**src/rtl/aoc_result_formatter.sv**
```systemverilog
// Captures a coprocessor result, converts it to BCD with an iterative double-dabble,
// and streams it as ASCII decimal (leading zeros suppressed, optional line feed).
module aoc_result_formatter #(
    parameter int WIDTH_DOUT = 128,
    parameter int DIGITS     = 39,
    parameter int NEWLINE    = 1
) (
    input  logic                  clk,
    input  logic                  rst,
    input  logic [WIDTH_DOUT-1:0] dout,
    input  logic                  dout_valid,
    output logic [7:0]            tx_data,
    output logic                  tx_valid,
    input  logic                  tx_ready,
    output logic                  busy,
    output logic                  overrun
);

    localparam int BCD_W = 4 * DIGITS;
    localparam int CNT_W = $clog2(WIDTH_DOUT + 1);
    localparam int PTR_W = $clog2(DIGITS + 1);

    typedef enum logic [2:0] {
        IDLE    = 3'd0,
        CONVERT = 3'd1,
        SKIP    = 3'd2,
        EMIT    = 3'd3,
        TERM    = 3'd4
    } state_t;

    function automatic logic [BCD_W-1:0] add3_all(input logic [BCD_W-1:0] b);
        logic [BCD_W-1:0] r;
        r = b;
        for (int i = 0; i < DIGITS; i++) begin
            r[4*i +: 4] = (b[4*i +: 4] >= 4'd5) ? (b[4*i +: 4] + 4'd3) : b[4*i +: 4];
        end
        return r;
    endfunction

    function automatic logic [3:0] digit_at(input logic [BCD_W-1:0] b, input logic [PTR_W-1:0] idx);
        logic [3:0] d;
        d = 4'd0;
        for (int i = 0; i < DIGITS; i++) begin
            d = (idx == PTR_W'(i)) ? b[4*i +: 4] : d;
        end
        return d;
    endfunction

    function automatic logic [7:0] to_ascii(input logic [3:0] d);
        return 8'h30 + {4'h0, d};
    endfunction

    state_t                state_r, state_s;
    logic [WIDTH_DOUT-1:0] bin_r, bin_s;
    logic [BCD_W-1:0]      bcd_r, bcd_s, adj_s;
    logic [CNT_W-1:0]      cnt_r, cnt_s;
    logic [PTR_W-1:0]      ptr_r, ptr_s;
    logic [7:0]            tx_data_r, tx_data_s;
    logic                  tx_valid_r, tx_valid_s;
    logic                  busy_r, busy_s;
    logic                  overrun_r, overrun_s;
    logic                  hs_s;
    logic [3:0]            cur_digit_s, next_digit_s;

    assign adj_s        = add3_all(bcd_r);
    assign hs_s         = tx_valid_r & tx_ready;
    assign cur_digit_s  = digit_at(bcd_r, ptr_r);
    assign next_digit_s = digit_at(bcd_r, ptr_r - PTR_W'(1));

    // Next-state and next-output logic for the capture/convert/emit sequence
    always_comb begin
        state_s    = state_r;
        bin_s      = bin_r;
        bcd_s      = bcd_r;
        cnt_s      = cnt_r;
        ptr_s      = ptr_r;
        tx_data_s  = tx_data_r;
        tx_valid_s = tx_valid_r;
        case (state_r)
            IDLE: begin
                if (dout_valid) begin
                    bin_s   = dout;
                    bcd_s   = '0;
                    cnt_s   = '0;
                    state_s = CONVERT;
                end else begin
                    state_s = IDLE;
                end
            end
            CONVERT: begin
                bcd_s = {adj_s[BCD_W-2:0], bin_r[WIDTH_DOUT-1]};
                bin_s = {bin_r[WIDTH_DOUT-2:0], 1'b0};
                cnt_s = cnt_r + CNT_W'(1);
                if (cnt_r == CNT_W'(WIDTH_DOUT - 1)) begin
                    state_s = SKIP;
                    ptr_s   = PTR_W'(DIGITS - 1);
                end else begin
                    state_s = CONVERT;
                end
            end
            SKIP: begin
                if ((cur_digit_s == 4'd0) && (ptr_r != PTR_W'(0))) begin
                    ptr_s = ptr_r - PTR_W'(1);
                end else begin
                    state_s    = EMIT;
                    tx_valid_s = 1'b1;
                    tx_data_s  = to_ascii(cur_digit_s);
                end
            end
            EMIT: begin
                if (!hs_s) begin
                    state_s = EMIT;
                end else if (ptr_r != PTR_W'(0)) begin
                    ptr_s     = ptr_r - PTR_W'(1);
                    tx_data_s = to_ascii(next_digit_s);
                end else if (NEWLINE == 1) begin
                    state_s   = TERM;
                    tx_data_s = 8'h0A;
                end else begin
                    state_s    = IDLE;
                    tx_valid_s = 1'b0;
                    tx_data_s  = 8'h00;
                end
            end
            TERM: begin
                if (hs_s) begin
                    state_s    = IDLE;
                    tx_valid_s = 1'b0;
                    tx_data_s  = 8'h00;
                end else begin
                    state_s = TERM;
                end
            end
            default: begin
                state_s    = IDLE;
                tx_valid_s = 1'b0;
                tx_data_s  = 8'h00;
            end
        endcase
        // A capture request outside IDLE is dropped but remembered until reset
        if (dout_valid && (state_r != IDLE)) begin
            overrun_s = 1'b1;
        end else begin
            overrun_s = overrun_r;
        end
        busy_s = (state_s != IDLE);
    end

    // State and registered-output update with asynchronous active-low reset
    always_ff @(posedge clk or negedge rst) begin
        if (!rst) begin
            state_r    <= IDLE;
            bin_r      <= '0;
            bcd_r      <= '0;
            cnt_r      <= '0;
            ptr_r      <= '0;
            tx_data_r  <= 8'h00;
            tx_valid_r <= 1'b0;
            busy_r     <= 1'b0;
            overrun_r  <= 1'b0;
        end else begin
            state_r    <= state_s;
            bin_r      <= bin_s;
            bcd_r      <= bcd_s;
            cnt_r      <= cnt_s;
            ptr_r      <= ptr_s;
            tx_data_r  <= tx_data_s;
            tx_valid_r <= tx_valid_s;
            busy_r     <= busy_s;
            overrun_r  <= overrun_s;
        end
    end

    assign tx_data  = tx_data_r;
    assign tx_valid = tx_valid_r;
    assign busy     = busy_r;
    assign overrun  = overrun_r;

endmodule

```
**config.mk**
```make
export PLATFORM = ihp-sg13g2
export DESIGN_NAME = aoc_result_formatter
export DESIGN_NICKNAME = d
export VERILOG_FILES = /design/src/rtl/aoc_result_formatter.sv
export SDC_FILE = /design/constraint.sdc
export NUM_CORES = 1
export LEC_CHECK = 0
export BUFFER_PORTS_ARGS = -buffer_cell sg13g2_buf_2
export CAP_MARGIN = 20
export CORE_MARGIN = 22
export CORE_UTILIZATION = 37
export DETAILED_ROUTE_END_ITERATION = 7
export PLACE_DENSITY_LB_ADDON = 0.1
export SLEW_MARGIN = 20
export SYNTH_ARGS = -nofsm -noshare
export SYNTH_HDL_FRONTEND = slang
export SYNTH_SLANG_ARGS = --single-unit
export TNS_END_PERCENT = 1
```
**constraint.sdc**
```tcl
create_clock -name clk -period 5.27 [get_ports clk]
set_input_delay 0.7905 -clock clk [delete_from_list [all_inputs] [get_ports clk]]
set_output_delay 0.7905 -clock clk [all_outputs]
set_load 0.05 [all_outputs]
```
Word-level counts from Yosys, hierarchy flattened
Index checks and enable logic that the tools add are counted.
{ "classes": {"addsub": 43, "magnitude_cmp": 39, "n_eq_ne": 88, "div_mod_pow": 0, "mul": 0, "shifts": 0, "n_reduce_logical": 17, "mux": 143, "bitwise": 3} }
{ "op_table": {"columns": ["operator", "n"], "rows": [
  ["4-bit two-way mux", 116],
  ["156-bit case mux with 2 select lines", 1],
  ["128-bit case mux with 2 select lines", 1],
  ["6-bit by 5-bit == test with 1-bit output (second input constant)", 32],
  ["4-bit by 3-bit greater-or-equal comparator with 1-bit output (second input constant)", 39],
  ["156-bit two-way mux", 1],
  ["4-bit by 2-bit adder with 4-bit output (second input constant)", 38],
  ["128-bit two-way mux", 1],
  ["6-bit by 4-bit == test with 1-bit output (second input constant)", 16],
  ["6-bit == test (second input constant)", 14],
  ["6-bit by 3-bit == test with 1-bit output (second input constant)", 8],
  ["8-bit two-way mux", 4],
  ["8-bit case mux with 4 select lines", 1],
  ["6-bit by 2-bit == test with 1-bit output (second input constant)", 4],
  ["6-bit two-way mux", 4],
  ["6-bit case mux with 3 select lines", 1],
  ["8-bit case mux with 2 select lines", 1],
  ["3-bit two-way mux", 5],
  ["3-bit case mux with 5 select lines", 1],
  ["6-bit by 4-bit adder with 7-bit output (first input constant)", 2],
  ["2-bit != test (second input constant)", 7],
  ["6-bit by 1-bit == test with 1-bit output (second input constant)", 2],
  ["6-bit logical NOT", 2],
  ["3-bit nonzero test", 3],
  ["24 further kinds", 29]
]} }
{ "word_totals": {"mem_bits_rw": 0, "out_inout_bits": 11, "mem_bits_ro": 0, "ff_bits": 312, "latchBits": 0, "word_cells": 342, "inputBits": 132, "mem_count": 0} }

Logic depth before layout (Yosys ltp)
Gate-level depths: netlist of run 1.
{ "logic_depth": {"word_depth": 45, "ltp_mapped": 14, "ltp_nobuf": 9} }

Least setup slack after synthesis of run 1
OpenSTA, ideal clock, no wires.
{ "synth_timing": {"path_kind": "register -> register", "from": "register ptr_r[2]", "to": "register ptr_r[1]", "path_stages_with_launch": 14, "synth_period_minus_slack_ns": 1.749, "arrival_time_ns": 1.611, "setup_slack_ns": 3.521, "cell_sequence": "dfrbpq_1 -> buf_16 -> nand2b_2 -> buf_8 -> nor3_2 -> buf_8 -> a221oi_1 -> nand4_1 -> or4_1 -> nor3_2 -> and2_1 -> buf_8 -> o21ai_1 -> a221oi_1"} }
{ "synth_between": {"elab_chain_len": 44, "word_cells_on_any_way": 84, "classes_between": "eq/ne: 40; mux: 39; reduce/logical: 5"} }
{ "synth_lines": {"columns": ["element", "line", "source"], "rows": [
  ["start: declaration", "57", "logic [PTR_W-1:0] ptr_r, ptr_s;"],
  ["start signal: assignment", "166", "ptr_r <= ptr_s;"],
  ["6-bit logical NOT", "44", "d = (idx == PTR_W'(i)) ? b[4*i +: 4] : d;"],
  ["4-bit two-way mux (39 in a row)", "44", null],
  ["4-bit logical NOT", "102", "if ((cur_digit_s == 4'd0) && (ptr_r != PTR_W'(0))) begin"],
  ["1-bit logical AND", "102", null],
  ["2-bit != test (no source line)", null, null],
  ["5-bit AND reduction (no source line) *", null, null]
]} }
Mark *: on every way between the ends. The rest lies on a longest branch, timed or not.
A chain may end at the register's enable or synchronous reset.

Worst setup path after layout of run 1
{ "layout_timing": {"from": "register ptr_r[0]", "to": "register ptr_r[1]"} }
{ "layout_between": {"elab_chain_len": 44, "word_cells_on_any_way": 89, "classes_between": "add/sub: 1; eq/ne: 40; mux: 43; reduce/logical: 5"} }
{ "layout_lines": {"columns": ["element", "line"], "rows": [
  ["6-bit logical NOT", "44"],
  ["4-bit two-way mux (39 in a row)", "44"],
  ["4-bit logical NOT", "102"],
  ["1-bit logical AND", "102"],
  ["2-bit != test (no source line)", null],
  ["5-bit AND reduction (no source line)", null]
]} }
Parallel ways exist; a longest one is shown, timed or not. The select of a mux whose other input is x is not followed.

==> results.md, run 1 <==
- The flow ran to the end, and the final reports show no timing, DRC or antenna violations.
- The switching power total is slightly below 0.0008 W.
- The die covers ~120,000 um^2.
- The area of placed instances is 34,500 um^2.
- Counting buffers and inverters, the worst setup path is 11 cells deep.
- The routed wire length on Metal4 is around 6300 um.
- Of the total power, registers draw 0.575.
- The total routed wire length on the Metal2 layer is 39,900 um.
- The max-slew violation count was 0.
- Dividing the detail-routed wire length by the instance count gives approximately 35 um.
- Setup violations remaining at the end of the flow were counted as 0.
- The number of inserted diodes is 0.
- The remaining routing DRC violations is 0.
- The flip-flop and latch count after synthesis is ~310.
- The minimum period implied by the final worst setup slack is about 2.6 ns.
- The cell that appears most often on the critical path is sg13g2_buf_1.
- The number of distinct library cells after synthesis is 36.
- The worst endpoint required time is 5.41 ns.
- The total iterations of the first detailed-routing run is 5.
- The setup clock skew after layout is roughly 0.0066 ns.
- In the synthesized netlist, the number of instances is roughly 2.4k.
- The number of antenna violations at the first check in global routing was 0.
- The critical path starts at ptr_r[0]$_DFFE_PN0P_.
- The post-route worst setup slack is around 2.6 ns.
- After detailed routing, the number of vias per cell comes to 7.06.
- In this design, the stage delay of the slowest critical-path cell is around 0.27 ns.
- After clock tree synthesis, the flow added hold-fix buffers numbering 0.
- The commonest non-fill, non-tap cell in the layout is sg13g2_o21ai_1.
- The final non-filler cell total is 2,512.
- The routed layout has roughly 18k vias.
- Summed over all layers, the global routing overflow is 0.
- The largest individual stage delay along the critical path comes from the cell sg13g2_nor3_1.
- The ratio of final minimum period to clock period is 0.501.
- The pin count of the biggest net entering global routing is 9.
- Together, buffers and inverters on the worst path number 2.
- The worst-margin pin slew is roughly 0.70 ns.
- The floorplan step set the die width to 351 um.
- The longest clock path from root to sink contains 3 buffers.
- The largest area contributor in the synthesized netlist is sg13g2_dfrbpq_1.
- The signal on the critical path passes through buf_1 > or2_2 > buf_1 > nor3_1 > a22oi_1 > nand4_1 > or4_1 > nor3_2 > and2_1 > o21ai_1 > a221oi_1.
- The worst voltage drop across the vdd grid is approximately 3800 uV.
- Summing every instance area after synthesis gives ~35,000 um^2.
- Across the run, the number of max-cap violations was 0.
- For the worst-skew pair, the clock arrives at the later sink with an insertion delay of roughly 0.28 ns.
- The floorplan has 80 rows.
- Setup repair after global routing left no endpoint under its margin.
- The buffer count from post-CTS setup fixing is 0.
- Of the cells placed in the final design, the portion with a size suffix greater than 1 is 0.0908.
- The number of max-fanout violations in the final report is 0.
- In this run the number of H-tree levels came out at 3.
- Data on the critical path arrives at its endpoint at approximately 2.8 ns.
- The analysis attributes to cell leakage a power of roughly 3700 nW.
- The core footprint is around 93,000 um^2.
- Summing all non-filler instances in the final layout gives an area of 36,800 um^2.
- The category of the most critical setup path is reg -> reg.
- Dividing the synthesized area by the synthesized cell count gives between 10 and 15 um^2.
- Of all nets on the critical path, the largest fanout is 8.
- The total area of multi-input combinational cells is ~16,000 um^2.
- The cell family contributing the most delay on the critical path is simple AND/OR/NAND/NOR gates.
- The sequential cells in the finished layout cover a total of 15,100 um^2.
- The worst register-to-register path ends at ptr_r[1]$_DFFE_PN0P_.
- In this run the tool buffered the top-level ports with 140 buffer cells.
- The first global-routing pass estimated ~130,000 um of wire.
- Sorting the synthesized cells by area gives the leading types as sg13g2_dfrbpq_1 44%, sg13g2_o21ai_1 9.6%, sg13g2_a22oi_1 6.8%, sg13g2_nand2_1 5.5%, sg13g2_buf_1 5.2%.
- Setup total negative slack on the finished layout was measured at 0 ns.
- The endpoint kind of the worst setup timing path is a register.
- Fill cells in the final layout number just under 6k.
- The root buffer cell is sg13g2_buf_16.
- Once detailed placement completed, the half-perimeter wirelength came to approximately 69,000 um.
- The startpoint identified for the worst register-to-register timing path is ptr_r[0]$_DFFE_PN0P_.
- Based on the critical path, the design can be clocked at up to 379 MHz.
- For this design the top-level I/O count stands at ~140.
- Headroom to the max-slew limit came out at 0.719.
- The post-synthesis to final-layout area growth is 5.75%.
- For this run, the number of Yosys warnings is 1.
- In the final design database the tool counted 2,644 nets.
- The number of global-route vias before repair is roughly 18k.
- The library cells used most frequently in the layout, excluding fill and tap cells, are 367 x sg13g2_o21ai_1, 309 x sg13g2_dfrbpq_1, 263 x sg13g2_nand2_1.
- The number of design-rule violations left by the first detailed-router iteration is roughly 1.4k.
- Gates resized during post-CTS repair numbered 0.
- The combinational group share of total power is 0.014.
- The share of synthesized area in the top cell type comes to 0.436.
- The total CTS buffers is 48.
- The final count of hold timing violations is 0.
- The clock sink total is around 310.
- The global routing usage summed across all routing layers is 0.0910.
- The CTS tree is done.
- The count of nets left with antenna violations once routing finished came out at 0.
- In this run the worst hold path is classified as reg -> reg.
- Clock-pin slew was measured on the worst setup and hold paths at approximately 0.03 ns.
- During tapcell insertion the tool placed 0 well taps.
- In this run the vertical extent of the chip is about 350 um.
- The share of total power dissipated in the clock network is 0.411.
- The category of the worst setup path launch point is a register.
- The routed wire length is between 80,000 and 90,000 um.
- For this run, the register share of the synthesized area comes to 0.436.
- Timing analysis after detailed placement gives a worst setup slack of about 2.8 ns.
- Setup slack on the worst reg-to-reg path comes out at between 2 and 3 ns.
- The switching share of total power is 0.151.
- The cell-internal power is 0.00433 W.
- The Metal3 layer wire length in the routed design is around 40,000 um.
- The congestion estimate from routability-driven global placement came to 0.635.
- The placed cell count is roughly 2.5k.
- The highest signal layer in the routed design is Metal5.
- The capturing instance or port of the critical path is ptr_r[1]$_DFFE_PN0P_.
- For this configuration, the core starts out at a cell density of 0.375.
- The depth of the worst register-to-register path is 11.
- For this design the ratio of total power to cell area is ~140 nW/um^2.
[worst reg2reg max path, delay by kind of cell (launching register included)]
kind / cells / stage delay, ns
AO/OA/AOI/OAI: 3 / 0.45
AND/OR/NAND/NOR: 6 / 1.37
flip-flops: 1 / 0.24
buffers and inverters: 2 / 0.43
[synth_stat cells]
master and count:
sg13g2_o21ai_1 367, sg13g2_dfrbpq_1 309, sg13g2_nand2_1 263, sg13g2_buf_1 247
sg13g2_a22oi_1 217, sg13g2_and2_1 163, sg13g2_a21oi_1 155, sg13g2_nor2_1 130
sg13g2_inv_1 95, sg13g2_nor3_1 56, sg13g2_nand4_1 52, sg13g2_or2_1 40
sg13g2_xnor2_1 39, sg13g2_nand2b_1 37, sg13g2_nand3_1 33, sg13g2_buf_2 30
sg13g2_buf_8 26, sg13g2_nor3_2 25, sg13g2_mux2_1 22, sg13g2_buf_4 17
sg13g2_and4_1 13, sg13g2_buf_16 9, sg13g2_nor2b_1 9, sg13g2_a21o_1 8
sg13g2_a221oi_1 8, sg13g2_or4_1 7, sg13g2_nand3b_1 6, sg13g2_nand2b_2 4
sg13g2_nor4_1 3, sg13g2_or2_2 3, sg13g2_a21oi_2 2, sg13g2_nor2b_2 2
sg13g2_and3_1 1, sg13g2_nor2_2 1, sg13g2_nor4_2 1, sg13g2_tielo 1
[stage by stage]
| stage | hold slack, ns | power [W] | util |
|---|---|---|---|
| after floorplan | 0.263 | 0.00296 | - |
| after global placement | 0.267 | 0.00303 | 0.373 |
| after detailed placement | 0.272 | 0.00303 | 0.373 |
| after CTS | 0.277 | 0.00513 | 0.397 |
| after global routing | 0.285 | 0.00523 | 0.397 |
| final | 0.277 | 0.00510 | 0.397 |
[power by group through the flow]
| stage | Combinational [W] | Sequential [W] | Clock, W |
|---|---|---|---|
| floorplan | 0.00000210 | 0.00296 | 0 |
| global placement | 0.0000749 | 0.00295 | 0 |
| detailed placement | 0.0000752 | 0.00295 | 0 |
| CTS | 0.0000754 | 0.00293 | 0.00213 |
| global route | 0.0000816 | 0.00293 | 0.00222 |
| finish | 0.0000735 | 0.00293 | 0.00210 |
[state kept, by name (all words and copies together) (netlist names)]
name	cells
bin_r	128
state_r	3
busy	1
bcd_r	156
tx_data	5
overrun	1
cnt_r	8
ptr_r	6
tx_valid	1
[cells by family after synthesis]
group,after synthesis,share of synthesized area
compound gates,757,0.211
xor+xnor,39,0.0163
buf+inv,424,0.111
flops,309,0.436
mux,22,0.0115
other cells,1,0.000209
simple gates,849,0.214
[layout make-up]
cell class	count	area share
repair buffers	389	0.0837
flip-flops and latches	309	0.412
multi-input cells	1667	0.429
tie cells	2	0.000395
clock buffers	50	0.0611
inverters	95	0.0141
[per-layer routing]
| layer | GRT usage | vias up |
|---|---|---|
| Metal5 | 0.00320 | - |
| Metal2 | 0.204 | 8129 |
| Metal4 | 0.00963 | 116 |
| Metal1 | - | 8675 |
| Metal3 | 0.152 | 819 |
[worst min-delay path by stage]
stage | startpoint | endpoint | slack [ns] | depth (start not counted)
3_3_place_gp | bin_r[49]$_DFFE_PN0P_ | bin_r[50]$_DFFE_PN0P_ | 0.27 | 2
4_1_cts | bin_r[46]$_DFFE_PN0P_ | bin_r[47]$_DFFE_PN0P_ | 0.28 | 2
2_1_floorplan | bin_r[0]$_DFFE_PN0P_ | bin_r[1]$_DFFE_PN0P_ | 0.26 | 2
3_5_place_dp | bin_r[43]$_DFFE_PN0P_ | bin_r[44]$_DFFE_PN0P_ | 0.27 | 2
5_1_grt | bin_r[2]$_DFFE_PN0P_ | bin_r[3]$_DFFE_PN0P_ | 0.29 | 2
6_report | bin_r[2]$_DFFE_PN0P_ | bin_r[3]$_DFFE_PN0P_ | 0.28 | 2
(Power assumes the default switching activity.)
==> inputs of run 2 (changes only) <==
clock period = 2.65 ns   (was 5.27 ns; I/O delays follow)
==> run 2 against run 1 <==
Against the previous run:
- clock skew grew 0.0034 ns
- core utilization grew 0.32 points
- first-iteration DRC count shrank 5.9%
- fmax grew 9.3%
- sequential cell count is the same
- global-route usage grew 0.069 points
- clock power grew 98%
- critical path type unchanged
- largest cell class unchanged
==> results.md, run 2 (same netlist as run 1, synthesis figures left out) <==
- The flow ran to the end, and the final reports show no timing, DRC or antenna violations.
- Routability-driven placement finished with a final weighted congestion of 0.649.
- Row generation in the floorplan step produced 80 rows.
- The core footprint is 92,600 um^2.
- The ratio of final minimum period to clock period is 0.911.
- Across the run, the number of max-cap violations was 0.
- The number of top-level design ports is 143.
- The insertion delay of the later-clocked pin in the worst-skew pair is between 0.2 and 0.3 ns.
- The remaining routing DRC violations is 0.
- The area growth from synthesis to layout is 6.59%.
- The buffer count from post-CTS setup fixing is 0.
- The clock sink total is 309.
- The max-slew violation count is 0.
- The first global-routing pass estimated approximately 130,000 um of wire.
- The worst setup path is captured at a register.
- The count of nets left with antenna violations once routing finished came out at 0.
- Buffers placed on the I/O ports in this run total 140.
- The setup TNS after final layout is 0 ns.
- For the finished layout, the period the worst path requires is ~2.4 ns.
- The total via count after detailed routing is around 18k.
- The worst endpoint required time is 2.82 ns.
- The quantity of hold-fixing buffers added after cts is 0.
- The number of antenna violations at the first check in global routing came to 0.
- The clock passes through at most 3 buffers.
- From left edge to right edge, the die measures between 300 and 400 um.
- In the final layout, the share of cells above drive strength 1 is 0.0948.
- TritonCTS built the clock tree.
- The number of nets in the finished design is approximately 2.7k.
- The H-tree depth is 3.
- The number of global-route vias before repair is between 15k and 20k.
- Setup violations remaining at the end of the flow were counted as 0.
- Clock tree synthesis selected as its root buffer the cell sg13g2_buf_16.
- Setup repair after global routing left no endpoint under its margin.
- In the final layout, the registers with the most flip-flops are bcd_r: 156 flops, bin_r: 128 flops, cnt_r: 8 flops.
- Dividing the detail-routed via count by the number of cells gives 7.00.
- The number of design-rule violations left by the first detailed-router iteration is roughly 1.3k.
- The top achievable clock speed is approximately 410 MHz.
- The global routing usage summed across all routing layers is 0.0917.
- The number of flip-flops in the largest register is about 160.
- The power per unit of standard cell area is roughly 270 nW/um^2.
- The clock edge transition at the registers on the reported setup and hold paths is 0.03 ns.
- The largest fanout of any net on the critical path is 8.
- After clock tree synthesis, the repair step resized 0 gates.
- The normalized max-slew margin is 0.690.
- The number of max-fanout violations in the final report is 0.
- The die covers between 100,000 and 150,000 um^2.
- The worst-margin pin slew is just under 0.8 ns.
- The area of placed instances is ~35,000 um^2.
- Before antenna repair, the detailed router went through 5 iterations.
- After routing the design area is approximately 37,000 um^2.
- Summed over all layers, the global routing overflow is 0.
- The commonest non-fill, non-tap cell in the layout is sg13g2_o21ai_1.
- Leaving out fill and tap cells, the most frequent cells in the layout are 367 x sg13g2_o21ai_1, 309 x sg13g2_dfrbpq_1, 267 x sg13g2_buf_1.
- The post-DP HPWL is roughly 70,000 um.
- The routed wire length is around 90,000 um.
- The number of antenna diodes in the final layout is 0.
- The worst hold path belongs to the class reg -> reg.
- In this run the static leakage power is 3670 nW.
- The number of tap cells added at floorplan is 0.
- Entering global routing, the biggest net connects 9 pins.
- The vertical extent of the die is 351 um.
- The initial utilization of the core area, before any placement, comes to 0.375.
- Ranked by flip-flop count, first place goes to bcd_r.
- The setup clock skew after layout is about 0.010 ns.
- The category of the most critical setup path is reg -> reg.
- The average wire per cell in the routed design is ~35 um.
- The arrival time reported for the critical path endpoint is between 2 and 3 ns.
- IR analysis of the VDD net gives a maximum drop of ~5000 uV.
- The number of clock buffers added by TritonCTS is 48.
- The final count of hold timing violations is 0.
- The worst setup path is launched from a register.
run 2: cell types whose count changed in the layout (fill, tap and decap cells not counted):
cell          previous run  this run
sg13g2_buf_1           249       267
sg13g2_buf_2           140       150
sg13g2_buf_8             1         4
run 2: layout make-up:
type | instances | area (um^2)
inverters | 95 | 517
flip-flops and latches | 309 | 15100
fillers | 5837 | 55600
repair buffers | 420 | 3370
clock buffers | 50 | 2250
multi-input cells | 1667 | 15800
tie cells | 2 | 14.5
run 2: report_power, final:
part	total, W	switching [W]	internal (W)
combinational	0.000148	0.0000842	0.0000631
sequential	0.00583	0.0000000000000000000476	0.00583
clock	0.00415	0.00143	0.00272
run 2: path summary, 6_finish.rpt:
kind                                      start                    end  slack [ns]  cells after the start
max in group asynchronous                   rst  bin_r[77]$_DFFE_PN0P_        1.43                      5
setup reg to reg           ptr_r[1]$_DFFE_PN0P_   ptr_r[0]$_DFFE_PN0P_        0.24                     11
min in group asynchronous                   rst  bin_r[31]$_DFFE_PN0P_        0.43                      1
hold reg to reg            state_r[2]$_DFF_PN0_   state_r[1]$_DFF_PN0_        0.24                      1
setup / recovery           ptr_r[1]$_DFFE_PN0P_   ptr_r[0]$_DFFE_PN0P_        0.24                     11
hold / removal             state_r[2]$_DFF_PN0_   state_r[1]$_DFF_PN0_        0.24                      1
run 2: layer usage:
metal / up-vias / track usage / routed length (um)
Metal4: 165 / 0.0156 / 7410
Metal1: 8726 / - / -
Metal2: 8066 / 0.202 / 39700
Metal3: 845 / 0.151 / 39500
Metal5: - / 0.00411 / 1820
run 2: critical path, cell delays in order, from the launching register on:
cell             delay (ns)
sg13g2_dfrbpq_1        0.22
sg13g2_buf_1           0.14
sg13g2_nand2b_2        0.23
sg13g2_buf_1           0.15
sg13g2_nor3_1          0.55
sg13g2_a22oi_1         0.23
sg13g2_nand4_1         0.09
sg13g2_or4_1           0.13
sg13g2_nor3_2          0.08
sg13g2_and2_1          0.17
sg13g2_o21ai_1         0.18
sg13g2_a21o_1          0.14
run 2: metrics by stage:
stage                     power, W  hold WS, ns  utilization  std cells  setup WS [ns]
after global placement     0.00602        0.233        0.376       2493          0.326
after floorplan            0.00588        0.263            -       2402          0.901
after global routing        0.0104        0.261        0.400       2543         0.0916
final                       0.0101        0.241        0.400       2543          0.235
after detailed placement   0.00602        0.235        0.376       2493          0.337
after CTS                   0.0102        0.243        0.400       2543          0.321
